**config.mk**
```make
export PLATFORM = asap7
export DESIGN_NAME = bless_port_alloc
export DESIGN_NICKNAME = d
export VERILOG_FILES = /design/src/rtl/bless_port_alloc.sv
export SDC_FILE = /design/constraint.sdc
export NUM_CORES = 1
export LEC_CHECK = 0
export ABC_CLOCK_PERIOD_IN_PS = 3400
export BUFFER_PORTS_ARGS = -buffer_cell BUFx2_ASAP7_75t_R
export CAP_MARGIN = 40
export CELL_PAD_IN_SITES_DETAIL_PLACEMENT = 0
export CELL_PAD_IN_SITES_GLOBAL_PLACEMENT = 1
export CORE_ASPECT_RATIO = 2
export CORE_MARGIN = 2.5
export CORE_UTILIZATION = 49
export CORNER = TC
export DETAILED_ROUTE_END_ITERATION = 10
export GPL_TIMING_DRIVEN = 0
export PLACE_DENSITY = 0.95
export SYNTH_ARGS = -nofsm -noshare
export SYNTH_HDL_FRONTEND = slang
export SYNTH_SLANG_ARGS = --single-unit
```
**constraint.sdc**
```tcl
# times in ps, capacitances in fF
create_clock -name clk -period 3400 [get_ports clk]
set_input_delay 680 -clock clk [delete_from_list [all_inputs] [get_ports clk]]
set_output_delay 680 -clock clk [all_outputs]
set_load 2 [all_outputs]
```
**src/rtl/bless_port_alloc.sv**
```systemverilog
// bless_port_alloc: oldest-first port allocator and xbar control sequencer for a BLESS deflection router
module bless_port_alloc #(
    parameter int NUM_CH     = 4,
    parameter int IDX_W      = 2,
    parameter int AGE_W      = 8,
    parameter int STARVE_MAX = 16,
    parameter int CNT_W      = 16
) (
    input  logic              clk,
    input  logic              reset,
    input  logic [NUM_CH-1:0] vld_in,
    input  logic [NUM_CH-1:0] ppv_in_0,
    input  logic [NUM_CH-1:0] ppv_in_1,
    input  logic [NUM_CH-1:0] ppv_in_2,
    input  logic [NUM_CH-1:0] ppv_in_3,
    input  logic [AGE_W-1:0]  age_in_0,
    input  logic [AGE_W-1:0]  age_in_1,
    input  logic [AGE_W-1:0]  age_in_2,
    input  logic [AGE_W-1:0]  age_in_3,
    input  logic              inj_req,
    input  logic [NUM_CH-1:0] inj_ppv,
    output logic              inj_gnt,
    output logic [IDX_W-1:0]  inj_slot,
    output logic [IDX_W-1:0]  indir_rank0,
    output logic [IDX_W-1:0]  indir_rank1,
    output logic [IDX_W-1:0]  indir_rank2,
    output logic [IDX_W-1:0]  indir_rank3,
    output logic [NUM_CH-1:0] allocPV_0,
    output logic [NUM_CH-1:0] allocPV_1,
    output logic [NUM_CH-1:0] allocPV_2,
    output logic [NUM_CH-1:0] allocPV_3,
    output logic [NUM_CH-1:0] vld_out,
    output logic [CNT_W-1:0]  defl_cnt,
    output logic              starve
);
    localparam int SC_W  = $clog2(STARVE_MAX + 1);
    localparam int KEY_W = 1 + AGE_W + IDX_W;

    logic [NUM_CH-1:0] ppv [NUM_CH];
    logic [NUM_CH-1:0] eppv [NUM_CH];
    logic [AGE_W-1:0]  age [NUM_CH];
    logic [KEY_W-1:0]  key [NUM_CH];
    logic [IDX_W-1:0]  rank [NUM_CH];
    logic [IDX_W-1:0]  order [NUM_CH];
    logic [IDX_W-1:0]  order_q [NUM_CH];
    logic [NUM_CH-1:0] alloc [NUM_CH];
    logic [NUM_CH-1:0] alloc_q [NUM_CH];
    logic [NUM_CH-1:0] ev, free, prod, pick;
    logic [IDX_W-1:0]  rr_ptr;
    logic [2:0]        ndefl;
    logic [CNT_W:0]    defl_sum;
    logic [SC_W-1:0]   starve_cnt;

    assign inj_gnt  = !reset && inj_req && !(&vld_in);
    assign inj_slot = !vld_in[0] ? IDX_W'(0) : !vld_in[1] ? IDX_W'(1) : !vld_in[2] ? IDX_W'(2) : IDX_W'(3);

    // The injected flit joins the datapath as an age-0 flit in the granted slot.
    always_comb begin
        ppv = '{ppv_in_0, ppv_in_1, ppv_in_2, ppv_in_3};
        age = '{age_in_0, age_in_1, age_in_2, age_in_3};
        ev  = '0;
        for (int c = 0; c < NUM_CH; c++) begin
            ev[c]   = vld_in[c] | (inj_gnt && inj_slot == IDX_W'(c));
            eppv[c] = vld_in[c] ? ppv[c] : inj_ppv;
            key[c]  = {ev[c], vld_in[c] ? age[c] : AGE_W'(0), ~(IDX_W'(c) - rr_ptr)};
        end
    end

    // Keys are unique (rotated index in the LSBs), so rank is a strict count of winners.
    always_comb begin
        for (int c = 0; c < NUM_CH; c++) begin
            rank[c] = '0;
            for (int j = 0; j < NUM_CH; j++)
                if (key[j] > key[c]) rank[c] = rank[c] + IDX_W'(1);
        end
        for (int k = 0; k < NUM_CH; k++) begin
            order[k] = '0;
            for (int c = 0; c < NUM_CH; c++)
                if (rank[c] == IDX_W'(k)) order[k] = IDX_W'(c);
        end
    end

    always_comb begin
        free  = '1;
        ndefl = '0;
        prod  = '0;
        pick  = '0;
        for (int k = 0; k < NUM_CH; k++) begin
            prod     = eppv[order[k]] & free;
            pick     = (prod != '0) ? prod : free;
            alloc[k] = ev[order[k]] ? (pick & (~pick + NUM_CH'(1))) : '0;
            ndefl    = ndefl + 3'(ev[order[k]] && prod == '0);
            free     = free & ~alloc[k];
        end
    end

    assign defl_sum = {1'b0, defl_cnt} + (CNT_W + 1)'(ndefl);

    always_ff @(posedge clk) begin
        if (reset) begin
            for (int k = 0; k < NUM_CH; k++) begin
                order_q[k] <= IDX_W'(k);
                alloc_q[k] <= '0;
            end
            vld_out    <= '0;
            defl_cnt   <= '0;
            rr_ptr     <= '0;
            starve_cnt <= '0;
        end else begin
            order_q    <= order;
            alloc_q    <= alloc;
            vld_out    <= ~free;
            defl_cnt   <= defl_sum[CNT_W] ? '1 : defl_sum[CNT_W-1:0];
            rr_ptr     <= rr_ptr + IDX_W'(|ev);
            starve_cnt <= (inj_req && !inj_gnt) ? ((starve_cnt == SC_W'(STARVE_MAX)) ? starve_cnt : starve_cnt + SC_W'(1)) : '0;
        end
    end

    assign starve      = starve_cnt >= SC_W'(STARVE_MAX);
    assign indir_rank0 = order_q[0];
    assign indir_rank1 = order_q[1];
    assign indir_rank2 = order_q[2];
    assign indir_rank3 = order_q[3];
    assign allocPV_0   = alloc_q[0];
    assign allocPV_1   = alloc_q[1];
    assign allocPV_2   = alloc_q[2];
    assign allocPV_3   = alloc_q[3];
endmodule

```
* Word level (Yosys, flattened, before mapping) *
Index checks and enable logic that the tools add are counted.
Widths: inputs -> output; s select.

word-level totals
  logic and storage cells = 194
  memories kept = 0
  output and inout bits = 48
  memory bits (writable) = 0
  latch bits = 0
  register bits = 51
  bits in read-only memories = 0
  input bits = 59

operators by class
  equality and inequality tests = 13
  $lt $le $gt $ge = 21
  $mul = 0
  divide/modulo/power cells = 0
  muxes and demuxes = 64
  bitwise logic cells = 32
  reduce and logical (&&, ||, !) cells = 29
  shift operators = 0
  add/sub/neg operators = 23

operators with widths
  kind                 number
  $gt 11x11->1         12
  $mux 4               20
  $and 4x4->4          10
  $mux 2               19
  $not 4->4            9
  $bmux 4 s2           4
  $mux 8               4
  $add 2x1->2 const B  9
  $add 16x3->17        1
  $add 4x1->4 const B  4
  $eq 2x2->1 const B   8
  $logic_not 4->1      4
  $mux 16              1
  $reduce_bool 4->1    4
  $ge 3x3->1 const B   4
  $lt 2x3->1 const B   4
  $mux 1               12
  $not 2->3            4
  $logic_and 1x1->1    11
  $bmux 1 s2           4
  $eq 2x1->1 const B   4
  $logic_not 2->1      4
  $not 2->2            4
  $add 5x1->5 const B  1
  14 further kinds     21

* Logic depth before layout (Yosys ltp) *
Gate-level depths: netlist (run 1).

  depth after elaboration = 57
  depth in mapped cells = 38
  mapped depth without buffers = 34

* Worst setup path after synthesis (run 1) *
OpenSTA, ideal clock, no wires.

  path type = input -> register
  start point = in vld_in[2]
  end point = reg defl_cnt[14]
  library setup time = 21.5 ps
  arrival time = 1790.8 ps
  cell stages on the path = 37
  path slack = 1587.7 ps
  path buffers = 3
  path through = BUFx12f -> INVx5 -> OA31x2 -> OA21x2 -> OR3x1 -> OAI21x1 -> INVx2 -> BUFx2 -> BUFx2 -> FAx1 -> INVx1 -> NAND2x1 -> AND2x2 -> OA211x2 -> AO21x1 -> AO21x1 -> AO221x1 -> OAI22x1 -> OR4x1 -> AOI211x1 -> OA221x2 -> OA22x2 -> OA211x2 -> OA211x2 -> OR3x2 -> AOI221x1 -> NAND2x1 -> FAx1 -> MAJx2 -> INVx1 -> OR3x1 -> OR2x2 -> OR3x1 -> OR2x2 -> OR3x1 -> XNOR2x2 -> AOI21x1

between the ends
  word-level cells in the longest chain between the ends = 53
  elaborated cells on any way between the ends = 140
  classes of those cells = 16 x add/sub; 12 x order compare; 12 x eq/ne; 56 x mux; 22 x bitwise; 22 x reduce/logical

RTL lines
  what                                           RTL line  source
  start: declaration                             11        input logic [NUM_CH-1:0] vld_in,
  $mux 1                                         55        assign inj_slot = !vld_in[0] ? IDX_W'(0) : !vld_in[1] ? IDX_W'(1) : !vld_in[2] ? IDX_W'(2) : IDX_W'(3);
  $mux 2 (2 in a row)                            55
  $eq 2x1->1 or $logic_not 2->1 (tied branches)  63        ev[c] = vld_in[c] | (inj_gnt && inj_slot == IDX_W'(c));
  $logic_and 1x1->1                              63
  $or 1x1->1                                     63
  $gt 11x11->1                                   74        if (key[j] > key[c]) rank[c] = rank[c] + IDX_W'(1);
  $mux 1                                         74
  $add 2x1->2                                    74
  (+36 left out)                                 n/a
  $not 4->4                                      93        free = free & ~alloc[k];
  $and 4x4->4                                    93
  $and 4x4->4                                    89        prod = eppv[order[k]] & free;
  $logic_not 4->1                                92        ndefl = ndefl + 3'(ev[order[k]] && prod == '0);
  $logic_and 1x1->1                              92
  $add 3x1->3 (*)                                92
  $add 16x3->17 (*)                              97        assign defl_sum = {1'b0, defl_cnt} + (CNT_W + 1)'(ndefl);
  $mux 16 (*)                                    113       defl_cnt <= defl_sum[CNT_W] ? '1 : defl_sum[CNT_W-1:0];
  end signal: assignment                         113
  end: declaration                               33        output logic [CNT_W-1:0] defl_cnt,

Mark *: on every way between the ends. The rest lies on a longest branch, timed or not. The select of a mux whose other input is x is not followed.
A chain may end at the register's enable or synchronous reset.

* Worst setup path in the final report (run 1) *
  start point = in vld_in[3]
  end point = reg defl_cnt[14]

between the ends
  word-level cells in the longest chain between the ends = 52
  elaborated cells on any way between the ends = 133
  classes of those cells = 16 x add/sub; 12 x order compare; 9 x eq/ne; 53 x mux; 22 x bitwise; 21 x reduce/logical

RTL lines
  what               RTL line  source
  $reduce_and 4->1   54        assign inj_gnt = !reset && inj_req && !(&vld_in);
  $logic_not 1->1    54
  $logic_and 1x1->1  54
  $logic_and 1x1->1  63
  $or 1x1->1         63
  $gt 11x11->1       74
  $mux 1             74
  $add 2x1->2        74
  (+36 left out)     n/a
  $not 4->4          93
  $and 4x4->4        93
  $and 4x4->4        89
  $logic_not 4->1    92
  $logic_and 1x1->1  92
  $add 3x1->3 (*)    92
  $add 16x3->17 (*)  97
  $mux 16 (*)        113

Marks and branches as above.

==> implementation parameters, run 1 <==
Parameter                              Value

Status
  Run status ... complete, no violations

Synth
  Mean area per synthesized cell ... 0.114 um2
  Largest family of logic cells by synthesized area ... compound AO/OA/AOI/OAI gates
  Share of the synthesized netlist area taken by xor and xnor gates ... 3.41%
  Share of synthesized registers carrying an async set or reset ... 0%
  Post-synthesis net count ... 854
  Sequential share of the synthesized area ... 16.6%
  Simple-gate portion of the synthesized area ... 28.4%
  Post-Synthesis Cell Area ... 89.8 um2
  Ys Warns ... 1
  Post-synthesis register bit count ... 51
  Number of instances in the synthesized netlist ... 790
  Area fraction in compound gates after synthesis ... 40.1%
  Top_reg_cell synth ... DFFHQNx1_ASAP7_75t_R
  Library cells used by synthesis ... 48
  Synthesized-area fraction occupied by adder cells ... 2.01%

Timing
  RSZ-0062 raised after global routing ... false
  Final number of setup-violating endpoints ... 0
  Final critical delay including setup and external delays ... 1895 ps
  Slew at the pin with the worst max-slew slack ... 96.4 ps
  Worst setup skew after layout ... 4.95 ps
  Setup TNS ... 0 ps
  Total count of max-transition violations in the final report ... 0
  Final Hold Viols ... 0
  Maximum clock rate ... 528 MHz
  Post-route clock period utilization ... 55.7%
  Relative slew slack ... 69.9%

Clock network
  # H-tree levels ... 2
  Clock tree from TritonCTS ... done
  CTS Hold Bufs ... 0
  Clock tree root buffer cell ... BUFx4_ASAP7_75t_R
  Clock Tree Buf Depth ... 2
  Post-CTS resize count ... 0
  Number of buffers created by CTS ... 5
  Clock Latency Late Sink ... 63 ps
  CTS clk-pin slew, worst paths ... 30 ps
  Sinks on Clock Net ... 51
  Number of buffers inserted to repair setup after CTS ... 0

Worst setup path
  Standard cell with the maximum stage delay on the critical path ... FAx1_ASAP7_75t_R
  Critical path buffers and inverters ... 9
  Crit Path Max Fanout ... 10
  Crit path largest cell delay ... 69 ps
  Worst path required time ... 3447 ps
  Worst setup EP type ... flip-flop
  Kind of start point of the critical path ... input pin
  Crit path DAT ... 1942 ps
  Crit path max-delay family ... compound AO/OA/AOI/OAI gates
  Most repeated library cell on the critical path ... BUFx2_ASAP7_75t_R
  Kind of critical path ... in -> reg

Global routing
  Wire length of the first global-routing pass ... 3860 um
  Gr ovfl total ... 0
  Maximum number of pins on one net before global-route repair ... 19
  GR Util All Layers ... 8.66%
  Vias in the first global route ... 7310

Job
  Number of max-cap violations ... 0

Routing
  DRT Wirelength ... 2590 um
  Routed len/inst ... 2.49 um
  First-iteration detailed-routing DRC count ... 168
  Remaining routing DRC violations ... 0
  Number of antenna-violating nets in the routed design ... 0
  Total iterations of the first detailed-routing run ... 4
  Vias after detailed routing ... 7609
  Avg Vias per Cell ... 7.32

Final layout
  Synthesis-to-finish area growth ... 14.0%
  Antenna cells ... 0
  # fillers ... 1060
  Final standard cell utilization of the core ... 57.0%
  Number of nets in the layout ... 963
  Share of cells above drive strength 1 ... 41.9%

Place
  I/O Buffers ... 102
  Placer's final routability congestion estimate ... 0.611
  Half-perimeter wire length after detailed placement ... 2290 um

Die
  Placeable core region ... 180 um2
  Row count ... 70
  Initial Util ... 50.0%
  I/O pin count ... 107
  Die area ... 352 um2
  DIE HEIGHT ... 24.1 um
  Die width ... 14.6 um

Min path
  Class of the tightest hold or removal check ... reg -> reg

Power
  Maximum vdd drop ... 398 uV
  Power density normalized to cell area ... 1210 nW/um2
  Reported leakage power ... 79.9 nW
[layout by cell type, fill, tap and decap left out, drive strengths merged, types with 9 or more instances in the layout]
master and n:
OR4 12, AND2 42, AO21 50, BUF 147, AO32 9, AOI22 10
OR3 21, OA21 51, AOI21 19, AOI211 11, AND3 27, NAND2 90
AO221 19, DFFHQN 51, AO22 16, NOR2 33, XNOR2 15, INV 107
OAI21 16, OA211 47, AND4 19, OR2 24
[kinds of logic after synthesis]
group / Yosys count
AO/OA/AOI/OAI: 286
AND/OR/NAND/NOR: 278
buffers and inverters: 145
flip-flops: 51
XOR/XNOR: 19
adder cells (fa/ha/maj): 11
[path summary, 6_finish.rpt]
check,endpoint,from,cells after the start,slack (ps)
setup / recovery,defl_cnt[14],vld_in[3],38,1505
hold / removal,defl_cnt[15],defl_cnt[15],1,63
setup reg to reg,defl_cnt[14],rr_ptr[1],37,2114
hold reg to reg,defl_cnt[15],defl_cnt[15],1,63
[routing by layer]
layer / up-vias / part of all wire (%) / track usage, % / routed length, um
M3: 427 / 59 / 22.0 / 1520
M6: 0 / 0 / 0 / 0
M2: 4037 / 25 / 11.9 / 657
M1: 3039 / - / - / -
M7: - / 0 / 0 / 0
M5: 0 / 7.6 / 4.70 / 198
M4: 106 / 8.1 / 2.57 / 210
[worst reg2reg max path: cells and delay by family (launching register included)]
family / cells / stage delay, ps
DFF: 1 / 54
and+or+nand+nor: 11 / 381
buffers and inverters: 6 / 160
adders and majority gates: 5 / 196
AOI/OAI and AO/OA: 14 / 451
xor gates and xnor gates: 1 / 30
[through the flow]
step	instance area, um2	hold slack [ps]	power (mW)	cells	setup WS, ps
2_1_floorplan	89.8	58.6	0.100	790	1588
3_3_place_gp	101	61.7	0.114	1032	1449
3_5_place_dp	101	64.1	0.115	1032	1446
4_1_cts	102	63.5	0.124	1040	1514
5_1_grt	102	66.7	0.128	1040	1461
6_report	102	63.3	0.124	1040	1505
[synthesized netlist by cell type, types with 6 or more instances]
| library cell | count | area, um2 |
|---|---|---|
| OA211x2_ASAP7_75t_R | 47 | 5.48 |
| OAI22x1_ASAP7_75t_R | 6 | 0.875 |
| AO221x1_ASAP7_75t_R | 18 | 2.62 |
| AO21x1_ASAP7_75t_R | 47 | 4.11 |
| AO31x2_ASAP7_75t_R | 6 | 1.40 |
| AO32x1_ASAP7_75t_R | 9 | 1.05 |
| INVx1_ASAP7_75t_R | 99 | 4.33 |
| AND2x2_ASAP7_75t_R | 41 | 3.59 |
| AO22x1_ASAP7_75t_R | 16 | 2.10 |
| OR2x2_ASAP7_75t_R | 24 | 2.10 |
| OA22x2_ASAP7_75t_R | 6 | 0.875 |
| OR3x1_ASAP7_75t_R | 20 | 1.75 |
| OA31x2_ASAP7_75t_R | 6 | 1.31 |
| AOI221x1_ASAP7_75t_R | 6 | 1.22 |
| NOR2x1_ASAP7_75t_R | 33 | 2.89 |
| AOI211x1_ASAP7_75t_R | 11 | 1.92 |
| NAND2x1_ASAP7_75t_R | 88 | 7.70 |
| OA21x2_ASAP7_75t_R | 51 | 5.21 |
| AOI21x1_ASAP7_75t_R | 19 | 2.22 |
| XNOR2x2_ASAP7_75t_R | 14 | 2.25 |
| OR4x1_ASAP7_75t_R | 12 | 1.22 |
| MAJx2_ASAP7_75t_R | 6 | 0.787 |
| OAI21x1_ASAP7_75t_R | 16 | 1.87 |
| AOI22x1_ASAP7_75t_R | 10 | 1.46 |
| BUFx2_ASAP7_75t_R | 25 | 1.82 |
| AND4x1_ASAP7_75t_R | 19 | 1.94 |
| AND3x1_ASAP7_75t_R | 27 | 2.36 |
| DFFHQNx1_ASAP7_75t_R | 51 | 14.9 |
| BUFx3_ASAP7_75t_R | 6 | 0.525 |
[sequential cells by signal (all words and copies together) (netlist names)]
register     flops
indir_rank1      2
indir_rank3      2
allocPV_1        4
indir_rank2      2
indir_rank0      2
allocPV_2        4
vld_out          4
allocPV_3        4
starve_cnt       5
rr_ptr           2
defl_cnt        16
allocPV_0        4
[report_power, final]
part	switching, mW	internal [mW]
Sequential	0.00109	0.0236
Clock	0.00659	0.00332
Combinational	0.0498	0.0395
Total	0.0575	0.0665
[final cells by class]
| class | instances | area [um2] | area share (%) |
|---|---|---|---|
| inverters | 105 | 4.74 | 4.63 |
| multi-input cells | 594 | 66.4 | 64.8 |
| clock buffers | 5 | 0.510 | 0.498 |
| well taps | 140 | 4.08 | 3.99 |
| repair buffers | 102 | 7.44 | 7.26 |
| clock inverters | 3 | 0.539 | 0.527 |
| plain buffers | 40 | 3.83 | 3.74 |
| flip-flops and latches | 51 | 14.9 | 14.5 |
Power figures use the tool's default switching activity.
==> inputs of run 2 (changes only) <==
- ABC_CLOCK_PERIOD_IN_PS: 3400 -> 1853
- CORE_UTILIZATION: 49 -> 45
- PLACE_DENSITY: 0.95 -> 0.9
- clock period: 3400 -> 1853 ps (I/O delays scaled with it)
==> implementation parameters, run 2 (same netlist as run 1, synthesis figures left out) <==
Parameter                              Value

Status
  Run status ... complete, no violations

Timing
  Slew at the pin with the worst max-slew slack ... 100 ps (+3.55 ps)
  Final Hold Viols ... 0 (unchanged)
  Setup TNS ... 0 ps (unchanged)
  RSZ-0062 raised after global routing ... false
  Maximum clock rate ... 629 MHz
  Post-route clock period utilization ... 85.8%
  Worst setup skew after layout ... 5.41 ps (+0.456 ps)
  Final number of setup-violating endpoints ... 0 (unchanged)
  Final critical delay including setup and external delays ... 1589 ps
  Relative slew slack ... 68.8% (-1.1 points)
  Total count of max-transition violations in the final report ... 0 (unchanged)

Place
  Half-perimeter wire length after detailed placement ... 2310 um (+0.80%)
  I/O Buffers ... 102 (unchanged)
  Placer's final routability congestion estimate ... 0.620 (+1.5%)
  Total placed instance area ... 102 um2 (+0.17%)

Clock network
  Clock Tree Buf Depth ... 2 (unchanged)
  CTS Hold Bufs ... 0 (unchanged)
  Number of buffers created by CTS ... 5 (unchanged)
  Clock tree root buffer cell ... BUFx4_ASAP7_75t_R
  # H-tree levels ... 2 (unchanged)
  Post-CTS resize count ... 0 (unchanged)
  Sinks on Clock Net ... 51 (unchanged)
  Number of buffers inserted to repair setup after CTS ... 0 (unchanged)
  Clock tree from TritonCTS ... done
  CTS clk-pin slew, worst paths ... 30 ps (about the same)
  Clock Latency Late Sink ... 63 ps (about the same)

Global routing
  Wire length of the first global-routing pass ... 3910 um (+1.5%)
  Vias in the first global route ... 7231 (-1.1%)
  Maximum number of pins on one net before global-route repair ... 19 (unchanged)
  GR Util All Layers ... 8.22% (-0.43 points)
  Gr ovfl total ... 0 (unchanged)

Worst setup path
  Kind of start point of the critical path ... input pin
  Most repeated library cell on the critical path ... BUFx2_ASAP7_75t_R
  Kind of critical path ... in -> reg
  Crit Path Max Fanout ... 10 (unchanged)
  Crit path largest cell delay ... 68 ps (about the same)
  Number of cells on the worst reg-to-reg path ... 37 (unchanged)
  Worst path required time ... 1900 ps (-1547 ps)
  Worst setup EP type ... flip-flop
  Standard cell with the maximum stage delay on the critical path ... FAx1_ASAP7_75t_R
  Crit path DAT ... 1636 ps (-306 ps)

Power
  Switching Power ... 0.105 mW (+82%)
  Power density normalized to cell area ... 2210 nW/um2 (+83%)
  Clock network fraction of design power ... 7.9% (about the same)
  Sw Share ... 46.2% (-0.15 points)
  Part of the power in combinational logic ... 72.0% (about the same)
  Sequential cell fraction of total power ... 20.0% (about the same)
  Int Power ... 0.122 mW (+83%)
  Reported leakage power ... 79.9 nW (unchanged)
  Maximum vdd drop ... 977 uV (+150%)

Routing
  Total iterations of the first detailed-routing run ... 4 (unchanged)
  DRT Wirelength ... 2610 um (+0.85%)
  First-iteration detailed-routing DRC count ... 153 (-8.9%)
  Avg Vias per Cell ... 7.27 (-0.65%)
  Remaining routing DRC violations ... 0 (unchanged)
  Vias after detailed routing ... 7603 (-0.079%)
  Routed len/inst ... 2.50 um (+0.27%)
  Number of antenna-violating nets in the routed design ... 0 (unchanged)

Min path
  Hold Crit Depth ... 1 (unchanged)
  Class of the tightest hold or removal check ... reg -> reg

Final layout
  Share of cells above drive strength 1 ... 41.9% (unchanged)
  Registers with the highest flip-flop counts ... defl_cnt: 16 flops, starve_cnt: 5 flops
  Number of nets in the layout ... 963 (unchanged)
  Register with the highest flop count ... defl_cnt
  Leading cell type in the layout, fill and taps excluded ... BUFx2_ASAP7_75t_R
  Top library cells by usage in the layout, fill and taps aside ... 127 x BUFx2_ASAP7_75t_R, 99 x INVx1_ASAP7_75t_R, 88 x NAND2x1_ASAP7_75t_R
  Antenna cells ... 0 (unchanged)
  Max FFs per register ... 16 (unchanged)
  Post-route design area ... 103 um2 (+0.17%)
  Synthesis-to-finish area growth ... 14.2%

Die
  Placeable core region ... 196 um2 (+9.0%)
  DIE HEIGHT ... 25.0 um (+3.5%)
  I/O pin count ... 107 (unchanged)
  Initial Util ... 45.9% (-4.1 points)
  Row count ... 73 (+4.3%)
  Die area ... 375 um2 (+6.4%)
  Die width ... 15.0 um (+2.9%)

Job
  Number of max-cap violations ... 0 (unchanged)
-- run 2: path summary, 6_finish.rpt --
kind	start	end	slack (ps)
worst min register to register	defl_cnt[15]	defl_cnt[15]	62
worst max-delay path	vld_in[3]	defl_cnt[14]	264
worst max register to register	rr_ptr[1]	defl_cnt[14]	568
worst min-delay path	defl_cnt[15]	defl_cnt[15]	62
-- run 2: per-layer routing --
| layer | wire (um) | global-route usage (%) |
|---|---|---|
| M4 | 209 | 2.48 |
| M5 | 189 | 4.09 |
| M2 | 683 | 11.6 |
| M3 | 1530 | 21.0 |
| M7 | 0 | 0 |
| M6 | 0 | 0 |
-- run 2: through the flow --
| stage | hold WS [ps] | cells | power [mW] | worst slack (ps) | utilization [%] |
|---|---|---|---|---|---|
| 2_1_floorplan | 58.6 | 790 | 0.184 | 350 | - |
| 3_5_place_dp | 63.0 | 1038 | 0.210 | 203 | 51.8 |
| 6_report | 62.0 | 1046 | 0.227 | 264 | 52.4 |
| 3_3_place_gp | 62.5 | 1038 | 0.209 | 209 | 51.8 |
| 5_1_grt | 66.4 | 1046 | 0.235 | 219 | 52.4 |
| 4_1_cts | 62.3 | 1046 | 0.227 | 272 | 52.4 |
-- run 2: critical path, delay by kind of cell --
kind            cells  cell delay [ps]
compound gates     14              458
xor+xnor            1               30
fa+ha+maj           3              139
buf+inv             9              250
simple gates       11              367
-- run 2: layout make-up --
type,instances,area [um2]
sequential,51,14.9
clock buffer,5,0.510
fill,1144,93.3
inverter,105,4.74
tap,146,4.26
multi-input combinational,594,66.4
clock inverter,3,0.539
timing repair buffer,102,7.44
buffer,40,3.83
-- run 2: power by group through the flow --
stage	Combinational, mW	Clock (mW)	Sequential, mW
floorplan	0.137	0	0.0468
global placement	0.162	0	0.0470
detailed placement	0.163	0	0.0471
CTS	0.163	0.0184	0.0455
global route	0.170	0.0193	0.0457
finish	0.163	0.0180	0.0454
==> inputs of run 3 (changes only) <==
- CELL_PAD_IN_SITES_DETAIL_PLACEMENT: 0 -> 1
==> implementation parameters, run 3 (same netlist as run 1, synthesis figures left out) <==
Parameter                              Value

Clock network
  Post-CTS resize count ... 0 (unchanged)
  Number of buffers created by CTS ... 5 (unchanged)
  Clock Latency Late Sink ... 62 ps (about the same)
  Clock tree root buffer cell ... BUFx4_ASAP7_75t_R
  Clock Tree Buf Depth ... 2 (unchanged)
  Sinks on Clock Net ... 51 (unchanged)
  CTS Hold Bufs ... 0 (unchanged)
  CTS clk-pin slew, worst paths ... 31 ps (about the same)
  Number of buffers inserted to repair setup after CTS ... 0 (unchanged)
  Clock tree from TritonCTS ... done
  # H-tree levels ... 2 (unchanged)

Final layout
  Leading cell type in the layout, fill and taps excluded ... BUFx2_ASAP7_75t_R
  Final standard cell utilization of the core ... 52.4% (unchanged)
  Register with the highest flop count ... defl_cnt
  Number of nets in the layout ... 963 (unchanged)
  Synthesis-to-finish area growth ... 14.2% (unchanged)
  Max FFs per register ... 16 (unchanged)
  Top library cells by usage in the layout, fill and taps aside ... 127 x BUFx2_ASAP7_75t_R, 99 x INVx1_ASAP7_75t_R, 88 x NAND2x1_ASAP7_75t_R
  Registers with the highest flip-flop counts ... defl_cnt: 16 flops, starve_cnt: 5 flops
  Post-route design area ... 103 um2 (unchanged)
  Share of cells above drive strength 1 ... 41.9% (unchanged)
  Antenna cells ... 0 (unchanged)

Routing
  Vias after detailed routing ... 7763 (+2.1%)
  Remaining routing DRC violations ... 0 (unchanged)
  Avg Vias per Cell ... 7.42 (+2.1%)
  Total iterations of the first detailed-routing run ... 4 (unchanged)
  M4 wire length ... 207 um (-0.96%)
  Routed wl M3 ... 1640 um (+7.4%)
  Routed len/inst ... 2.67 um (+6.7%)
  First-iteration detailed-routing DRC count ... 202 (+32%)
  Number of antenna-violating nets in the routed design ... 0 (unchanged)
  M2 WL ... 722 um (+5.7%)
  DRT Wirelength ... 2790 um (+6.7%)

Timing
  Worst setup skew after layout ... 4.23 ps (-1.18 ps)
  Post-route worst setup slack ... 257 ps (-7.39 ps)
  RSZ-0062 raised after global routing ... false
  Total count of max-transition violations in the final report ... 0 (unchanged)
  Slew at the pin with the worst max-slew slack ... 98.1 ps (-1.94 ps)
  Setup TNS ... 0 ps (unchanged)
  Post-route clock period utilization ... 86.1% (+0.40 points)
  Final critical delay including setup and external delays ... 1596 ps (+7.39 ps)
  Maximum clock rate ... 626 MHz (-0.46%)
  Final Hold Viols ... 0 (unchanged)
  Relative slew slack ... 69.4% (+0.61 points)
  Final number of setup-violating endpoints ... 0 (unchanged)

Worst setup path
  Worst path required time ... 1900 ps (about the same)
  Standard cell with the maximum stage delay on the critical path ... FAx1_ASAP7_75t_R
  Worst setup EP type ... flip-flop
  Crit path DAT ... 1643 ps (+8 ps)
  Kind of critical path ... in -> reg
  Most repeated library cell on the critical path ... BUFx2_ASAP7_75t_R
  Crit path largest cell delay ... 70 ps (+2 ps)
  Crit Path Max Fanout ... 10 (unchanged)
  Kind of start point of the critical path ... input pin

Global routing
  Wire length of the first global-routing pass ... 4190 um (+6.9%)
  Maximum number of pins on one net before global-route repair ... 19 (unchanged)
  Most Crowded Layer GR ... M3
  M2 global-route usage ... 12.0% (+0.38 points)
  Gr ovfl total ... 0 (unchanged)
  M4 track utilization from global routing ... 2.69% (+0.21 points)
  Vias in the first global route ... 7803 (+7.9%)
  GR Util All Layers ... 8.80% (+0.57 points)
  GR M3 Demand/Resource ... 22.5% (+1.5 points)

Power
  Int Power ... 0.122 mW (about the same)
  Sequential cell fraction of total power ... 19.9% (about the same)
  Reported leakage power ... 79.9 nW (unchanged)
  Maximum vdd drop ... 944 uV (-3.4%)
  Sw Share ... 46.5% (+0.35 points)
  Switching Power ... 0.106 mW (+1.5%)
  Power density normalized to cell area ... 2230 nW/um2 (+0.68%)
  Total power draw ... 0.228 mW (+0.68%)
  Part of the power in combinational logic ... 72.1% (about the same)
  Clock network fraction of design power ... 8.0% (about the same)

Die
  DIE HEIGHT ... 25.0 um (unchanged)
  Die area ... 375 um2 (unchanged)
  Placeable core region ... 196 um2 (unchanged)
  Initial Util ... 45.9% (unchanged)
  Die width ... 15.0 um (unchanged)
  I/O pin count ... 107 (unchanged)
  Row count ... 73 (unchanged)

Status
  Run status ... complete, no violations

Place
  I/O Buffers ... 102 (unchanged)
  Pre-CTS worst setup slack ... 197 ps (-5.30 ps)
  Total placed instance area ... 102 um2 (unchanged)
  Half-perimeter wire length after detailed placement ... 2480 um (+7.4%)
  Placer's final routability congestion estimate ... 0.620 (unchanged)

Job
  Number of max-cap violations ... 0 (unchanged)

Min path
  Class of the tightest hold or removal check ... reg -> reg
[run 3: critical path: cells and delay by family]
kind	cells	cell delay [ps]
XOR/XNOR	1	30
AO/OA/AOI/OAI	14	456
buffers and inverters	9	249
adder cells (fa/ha/maj)	3	141
AND/OR/NAND/NOR	11	375
[run 3: final timing paths]
check            endpoint  slack (ps)  depth (start not counted)          from
min reg2reg  defl_cnt[15]          65                          1  defl_cnt[15]
min          defl_cnt[15]          65                          1  defl_cnt[15]
max reg2reg  defl_cnt[14]         561                         36     rr_ptr[0]
max          defl_cnt[14]         257                         38     vld_in[3]
[run 3: final cells by class]
cell class,instances,area [um2]
Tap cell,146,4.26
Buffer,40,3.83
Clock inverter,3,0.539
Multi-Input combinational cell,594,66.4
Clock buffer,5,0.510
Fill cell,1473,93.3
Inverter,105,4.74
Sequential cell,51,14.9
Timing Repair Buffer,102,7.44
[run 3: through the flow]
step,cells,hold slack (ps)
after floorplan,790,58.6
final,1046,65.2
after global placement,1038,62.5
after CTS,1046,65.3
after global routing,1046,67.9
after detailed placement,1038,66.0
[run 3: layer usage]
metal | vias up | part of all wire, %
M7 | - | 0
M4 | 109 | 7.4
M5 | 0 | 7.7
M6 | 0 | 0
M2 | 4246 | 26
M1 | 3040 | -
M3 | 368 | 59
[run 3: power by group through the flow]
stage               clock (mW)  sequential [mW]  combinational, mW
floorplan                    0           0.0468              0.137
global placement             0           0.0470              0.162
detailed placement           0           0.0471              0.164
CTS                     0.0185           0.0455              0.164
global route            0.0195           0.0457              0.172
finish                  0.0182           0.0455              0.165
